`src/rtl/port_a_rx.sv`:
```
// Port A burst receiver: sums 15-word weight bursts or loads 8 biases from boot bursts; result at done+2.
// Output register holds under sum_ready=0; a result arriving while it is still full is dropped and flagged.
module port_a_rx (
    input  logic        clk,
    input  logic        rst,
    input  logic        boot_mode,
    input  logic        port_a_start_out,
    input  logic        port_a_done,
    input  logic [31:0] dout_a,
    input  logic [2:0]  burst_id,
    output logic [35:0] sum_out,
    output logic [2:0]  sum_id,
    output logic        sum_valid,
    input  logic        sum_ready,
    input  logic [2:0]  bias_rd_idx,
    output logic [31:0] bias_rd_data,
    output logic        boot_done,
    output logic        frame_err,
    output logic        ovf_err
);

    typedef enum logic [1:0] {IDLE, RECV, CHECK} state_t;

    state_t      state, state_d;
    logic [3:0]  cnt;
    logic [35:0] acc;
    logic        mode_q;
    logic [2:0]  id_q;
    logic        chk_ok;
    logic [31:0] bias [8];

    logic        begin_burst;
    logic        take_word;
    logic        end_burst;
    logic        set_ferr;
    logic        cur_mode;
    logic        bias_we;
    logic [2:0]  bias_wa;
    logic [35:0] word_sx;

    always_ff @(posedge clk) begin
        if (!rst) state <= IDLE;
        else      state <= state_d;
    end

    always_comb begin
        state_d     = state;
        begin_burst = 1'b0;
        take_word   = 1'b0;
        end_burst   = 1'b0;
        set_ferr    = 1'b0;
        case (state)
            IDLE: begin
                if (port_a_start_out) begin
                    begin_burst = 1'b1;
                    state_d     = RECV;
                end
            end
            RECV: begin
                // A new start abandons the partial burst and restarts from word 0
                if (port_a_start_out) begin
                    begin_burst = 1'b1;
                    set_ferr    = 1'b1;
                end else if (port_a_done) begin
                    end_burst = 1'b1;
                    set_ferr  = (cnt != 4'd15);
                    state_d   = CHECK;
                end else if (cnt == 4'd15) begin
                    set_ferr = 1'b1;
                    state_d  = IDLE;
                end else begin
                    take_word = 1'b1;
                end
            end
            CHECK:   state_d = IDLE;
            default: state_d = IDLE;
        endcase
    end

    // The counter value in a RECV cycle is the index of the word on dout_a
    assign cur_mode = begin_burst ? boot_mode : mode_q;
    assign bias_we  = cur_mode && (begin_burst || (take_word && (cnt < 4'd8)));
    assign bias_wa  = begin_burst ? 3'd0 : cnt[2:0];
    assign word_sx  = {{4{dout_a[31]}}, dout_a};

    always_ff @(posedge clk) begin
        if (!rst) begin
            cnt          <= '0;
            acc          <= '0;
            mode_q       <= 1'b0;
            id_q         <= '0;
            chk_ok       <= 1'b0;
            sum_out      <= '0;
            sum_id       <= '0;
            sum_valid    <= 1'b0;
            boot_done    <= 1'b0;
            frame_err    <= 1'b0;
            ovf_err      <= 1'b0;
            bias_rd_data <= '0;
            for (int i = 0; i < 8; i++) bias[i] <= '0;
        end else begin
            boot_done    <= 1'b0;
            bias_rd_data <= bias[bias_rd_idx];

            if (begin_burst) begin
                cnt    <= 4'd1;
                mode_q <= boot_mode;
                id_q   <= burst_id;
                if (!boot_mode) acc <= word_sx;
            end else if (state == RECV && cnt != 4'd15) begin
                cnt <= cnt + 4'd1;
            end

            if (take_word && !mode_q) acc <= acc + word_sx;
            if (bias_we)              bias[bias_wa] <= dout_a;
            if (set_ferr)             frame_err <= 1'b1;
            if (end_burst)            chk_ok <= (cnt == 4'd15);

            if (sum_valid && sum_ready) sum_valid <= 1'b0;

            // A load in the same cycle as a handshake overrides the clear above
            if (state == CHECK && chk_ok) begin
                if (mode_q) begin
                    boot_done <= 1'b1;
                end else if (!sum_valid || sum_ready) begin
                    sum_out   <= acc;
                    sum_id    <= id_q;
                    sum_valid <= 1'b1;
                end else begin
                    ovf_err <= 1'b1;
                end
            end
        end
    end

endmodule
```
`config.mk`:
```
export PLATFORM = asap7
export DESIGN_NAME = port_a_rx
export DESIGN_NICKNAME = d
export VERILOG_FILES = /design/src/rtl/port_a_rx.sv
export SDC_FILE = /design/constraint.sdc
export NUM_CORES = 1
export LEC_CHECK = 0
export ABC_CLOCK_PERIOD_IN_PS = 1720
export BUFFER_PORTS_ARGS = -buffer_cell BUFx4_ASAP7_75t_R
export CELL_PAD_IN_SITES_DETAIL_PLACEMENT = 1
export CELL_PAD_IN_SITES_GLOBAL_PLACEMENT = 1
export CORE_ASPECT_RATIO = 1.25
export CORE_MARGIN = 1
export CORE_UTILIZATION = 54
export CORNER = WC
export CTS_BUF_LIST = BUFx8_ASAP7_75t_R
export DETAILED_ROUTE_END_ITERATION = 7
export PLACE_DENSITY_LB_ADDON = 0.15
export SLEW_MARGIN = 20
export SYNTH_ARGS = -nofsm -noshare
export SYNTH_HDL_FRONTEND = slang
export SYNTH_SLANG_ARGS = --single-unit
```
`constraint.sdc`:
```
# times in ps, capacitances in fF
create_clock -name clk -period 1720 [get_ports clk]
set_input_delay 86 -clock clk [delete_from_list [all_inputs] [get_ports clk]]
set_output_delay 86 -clock clk [all_outputs]
set_load 5 [all_outputs]
```
Word level (Yosys, flattened, before mapping). Memories as Yosys holds them, arrays and structs flattened. A register that Yosys moved wholly into a read port is not among the register bits. Index checks and enable logic that the tools add are counted.

Add/subtract/negate cells: 2. Magnitude comparators: 1. Eq/ne operators: 8. Mux-type cells: 37. Bitwise logic cells: 3. Reductions and logical operators: 22.

Operator list (number): 2-to-1 mux 36 bit (3); adder 36 bit (1); 2-to-1 mux 32 bit (1); OR reduction 32 bit (1); 2-to-1 mux 1 bit (26); AND reduction 3 bit (3); 2-to-1 mux 2 bit (4); logical AND 1 bit (6); 2-to-1 mux 3 bit (2); adder 4 x 1 -> 4 bit, second input constant (1); equality test 4 bit, second input constant (1); < comparator 4 bit, second input constant (1); inequality test 2 bit, second input constant (2); inequality test 4 bit, second input constant (1); one-hot mux 2 bit (2 select lines) (1); AND reduction 2 bit (2); nonzero test 2 bit (2); OR reduction 2 bit (2); logical NOT 1 bit (3); inequality test 3 bit, second input constant (1); inverter 1 bit (3); equality test 2 x 1 -> 1 bit, second input constant (1); equality test 2 bit, second input constant (1); logical NOT 2 bit (1); other kinds (2) (3).

Flip-flop bits (word level): 90. RAM bits: 256. Bits of input ports: 44. Output and inout bits: 75. Word-level logic and storage cells: 87. Memories: 1.

Memory list: bias (words 8, bits a word 32, read ports 1, clocked after memory_dff 1, wr ports 8, RTL line 30) `logic [31:0] bias [8];`.

Depth between registers and ports, before layout.
Word-level depth: 13. Gate-level depth with buffers: 13. Mapped depth without buffers: 12.

Least setup slack after synthesis. OpenSTA, ideal clock, no wires.

Kind: register -> register. Start: reg acc[0]. End: reg acc[32]. Setup time: 28.3 ps. Data arrival time: 621.8 ps. Required time: 1691.7 ps. Path slack: 1069.9 ps. Cell stages (with the launch flop): 14. Buffers on the path: 1. Period minus slack after synthesis: 650.1 ps. Cells stage by stage: DFFHQNx1 INVx1 AND2x2 FAx1 MAJx2 OR4x1 AO21x1 AO21x1 NAND2x2 AO221x1 BUFx6f AND5x1 AO211x2 OA21x2.

Cells in the longest elaborated chain, start to end: 2.

Ends and longest elaborated chain: start, declared (RTL line 26) `logic [35:0] acc;`; start signal, assigned (RTL line 109) `if (!boot_mode) acc <= word_sx;`; start signal, assigned (RTL line 114) `if (take_word && !mode_q) acc <= acc + word_sx;`; adder 36 bit (RTL line 114); 2-to-1 mux 36 bit (RTL line 114).

No other way between the ends. A chain may end at the register's enable or synchronous reset.

==> flow_metrics.env <==
export IMPL_cp_arrival_ps=876
export IMPL_viasPerCell=8.29
export IMPL_grt_overflow_total=0
export IMPL_async_reset_ff_frac=0
export IMPL_io_pins=119
export IMPL_nets=2525
export IMPL_path_class="flop to flop"
export IMPL_die_area_um2=656
export IMPL_gp_congestion=0.580
export IMPL_fmax_mhz=1290
export IMPL_whs_ps=15.3
export IMPL_path_delay_family="simple AND/OR/NAND/NOR gates"
export IMPL_placed_cells=2615
export IMPL_ctsHoldBuffers=0
export IMPL_min_path_type="input port to flop"
export IMPL_n_antenna_cell=0
export IMPL_synth_distinct_cells=41
export IMPL_regToRegStartpoint="state[1]"
export IMPL_grt_pass1_wl_mm=11.3
export IMPL_r2r_cells=9
export IMPL_holdPathStages=2
export IMPL_portBuffers=118
export IMPL_worstSetupEndpointType="flop"
export IMPL_postRouteAntennaNets=0
export IMPL_max_slew_worst_pin_slew_ps=251
export IMPL_hold_start="dout_a[0]"
export IMPL_fin_crit_ps=775
export IMPL_die_y_um=28.4
export IMPL_finalSetupViolations=0
export IMPL_grt_max_degree=100
export IMPL_critPathMaxStageDelay_ps=132
export IMPL_cts_clk_slew_worst_paths_ps=23
export IMPL_fin_area_um2=317
export IMPL_cts_tree="done"
export IMPL_cts_root_buf="BUFx8"
export IMPL_ys_ff_latch=378
export IMPL_status="complete, no violations"
export IMPL_ys_flop_type="DFFHQNx1"
export IMPL_crit_path_start_kind="flop"
export IMPL_wirelength_mm=7.41
export IMPL_synth_top_area_share=0.367
export IMPL_start_util=0.545
export IMPL_synth_area_leaders="DFFHQNx1 37%, AND3x1 7.6%, OA211x2 7.4%"
export IMPL_rsz0062_at_grt="no"
export IMPL_rr_endpoint="bias[2][27]"
export IMPL_maxSlewViolCount=0
export IMPL_yosysTopAreaCell="DFFHQNx1"
export IMPL_clkSinkCount=378
export IMPL_vdd_drop_max_uv=882
export IMPL_cts_max_path_buffers=3
export IMPL_synth_nets=2569
export IMPL_slew_headroom=0.214
export IMPL_wl_per_cell_um=2.74
export IMPL_maxCapViolCount=0
export IMPL_drt_first_pass_iters=5
export IMPL_crit_required_ps=1821
export IMPL_slowest_stage="OR4x1"
export IMPL_synth_sequential_area_ratio=0.367
export IMPL_worstPathCellList="NAND2x2 -> OR2x2 -> OA211x2 -> AND2x2 -> NAND2x1 -> OR4x1 -> BUFx2 -> AND3x1 -> AO21x1"
export IMPL_syn_inst=2524
export IMPL_power_mw=0.451
export IMPL_crit_fanout=17
export IMPL_numCtsBuffers=46
export IMPL_num_rows=97
export IMPL_fin_cells=2708
export IMPL_r2r_slack_ps=945
export IMPL_fin_setup_tns_ps=0
export IMPL_fin_crit_sh=0.451
export IMPL_drive_above_1_share=0.268
export IMPL_whs_endpoint="bias[0][0]"
export IMPL_pre_cts_slack_ps=953
export IMPL_drtIter0Drc=620
export IMPL_worst_path_buf_inv=1
export IMPL_hold_viol_final=0
export IMPL_cts_setup_buffers=0
export IMPL_route_detailed_drc=0
export IMPL_place_area_um2=302
export IMPL_syn_cell_area_um2=301
export IMPL_yosys_warnings=1
export IMPL_grt_use_total=0.133
export IMPL_die_x_um=23.1
export IMPL_finClkSkew_ps=10.2
export IMPL_powerDensity_nw_per_um2=1430
export IMPL_setup_ws_ps=945
export IMPL_syn_area_per_cell_um2=0.119
export IMPL_fin_util=0.574
export IMPL_cts_resized=0
export IMPL_vias=22400
export IMPL_p_leak_nw=4240
export IMPL_hpwlAfterDp_mm=4.70
export IMPL_core_um2=552
export IMPL_area_growth_pct=5.35
export IMPL_htreeDepth=2
export IMPL_clock_latency_ps=125
export IMPL_grt_pass1_vias=21100
-- synth_stat cells, types with 20 or more instances --
master      n
AND3x1    262
OR2x2      24
XNOR2x2    48
AND4x1     20
OAI21x1    92
INVx1     339
NAND2x1   199
OA21x2     40
OR3x1     171
AO22x1     25
DFFHQNx1  378
AND2x2     96
BUFx2     235
AO21x1    246
OA211x2   190
-- worst reg2reg max path, stage by stage, from the launching register on --
cell	delay, ps
DFFHQNx1	115
NAND2x2	48
OR2x2	83
OA211x2	88
AND2x2	42
NAND2x1	26
OR4x1	132
BUFx2	133
AND3x1	59
AO21x1	25
-- cells in the final DEF, fill, tap and decap left out, types with 4 or more instances in the layout --
cell      Yosys  final
DFFHQNx1    378    378
INVx1       339    350
AND3x1      262    262
AO21x1      246    246
NAND2x1     199    199
OA211x2     190    190
OR3x1       171    171
BUFx4         0    116
AND2x2       96     96
OAI21x1      92     92
BUFx8         0     59
XNOR2x2      48     48
OA21x2       40     40
AO22x1       25     25
OR2x2        24     24
AND4x1       20     20
BUFx2       235     19
NOR2x1       18     18
AOI21x1      18     18
AO221x1      14     14
INVx2         4     12
AO32x1       12     12
MAJx2        12     12
OR4x1        10     10
AO222x2      10     10
AND5x1        6      6
AOI211x1      6      6
BUFx6f        3      6
AO31x2        5      5
AO211x2       5      5
OAI22x1       4      4
BUFx10        0      4
BUFx16f       0      4
BUFx3        11      4
-- kinds of logic (layout without fill, tap and decap cells) --
family / count (synthesis) / in the layout / synth area share
AOI/OAI and AO/OA: 673 / 673 / 0.247
xor gates and xnor gates: 51 / 51 / 0.0272
adders and majority gates: 13 / 13 / 0.00592
buffers and inverters: 593 / 583 / 0.112
DFF: 378 / 378 / 0.367
and+or+nand+nor: 816 / 816 / 0.241
-- power breakdown --
| group | leakage, nW | total [mW] | internal (mW) | switching, mW |
|---|---|---|---|---|
| Sequential | 969 | 0.214 | 0.211 | 0.00265 |
| Clock | 209 | 0.168 | 0.0929 | 0.0744 |
| Combinational | 3060 | 0.0695 | 0.0297 | 0.0367 |
| Total | 4240 | 0.451 | 0.333 | 0.114 |
-- sequential cells by signal, indices dropped and copies added (netlist names) --
name,flops
bias,256
bias_rd_data,32
ovf_err,1
sum_id,3
frame_err,1
mode_q,1
id_q,3
acc,36
state,2
chk_ok,1
boot_done,1
sum_out,36
sum_valid,1
cnt,4
-- worst max path at each step --
| stage | from | end | slack (ps) | depth (start not counted) |
|---|---|---|---|---|
| after floorplan | acc[0] | acc[32] | 1070 | 13 |
| after global placement | port_a_start_out | bias[2][27] | 962 | 10 |
| after detailed placement | state[1] | bias[2][27] | 953 | 9 |
| after CTS | state[1] | bias[2][27] | 951 | 9 |
| after global routing | state[1] | bias[2][24] | 922 | 9 |
| final | state[1] | bias[2][27] | 945 | 9 |
-- layer usage --
metal | share of wire | routed length (um) | vias to the layer above | global-route usage
M2 | 0.38 | 2780 | 12700 | 0.303
M6 | 0 | 0 | 0 | 0
M7 | 0 | 0 | - | 0
M5 | 0.018 | 135 | 0 | 0.0201
M4 | 0.090 | 667 | 118 | 0.0246
M3 | 0.52 | 3830 | 1111 | 0.294
M1 | - | - | 8460 | -
-- area by class of cell --
cell class                 instances  area (um2)
multi-input combinational       1553         157
timing repair buffer             157        17.3
clock buffer                      59        10.3
sequential                       378         110
inverter                         344        15.2
fill                            4004         235
clock inverter                    23        1.24
tap                              194        5.66
Note: power is estimated with default switching activity, not from simulation.
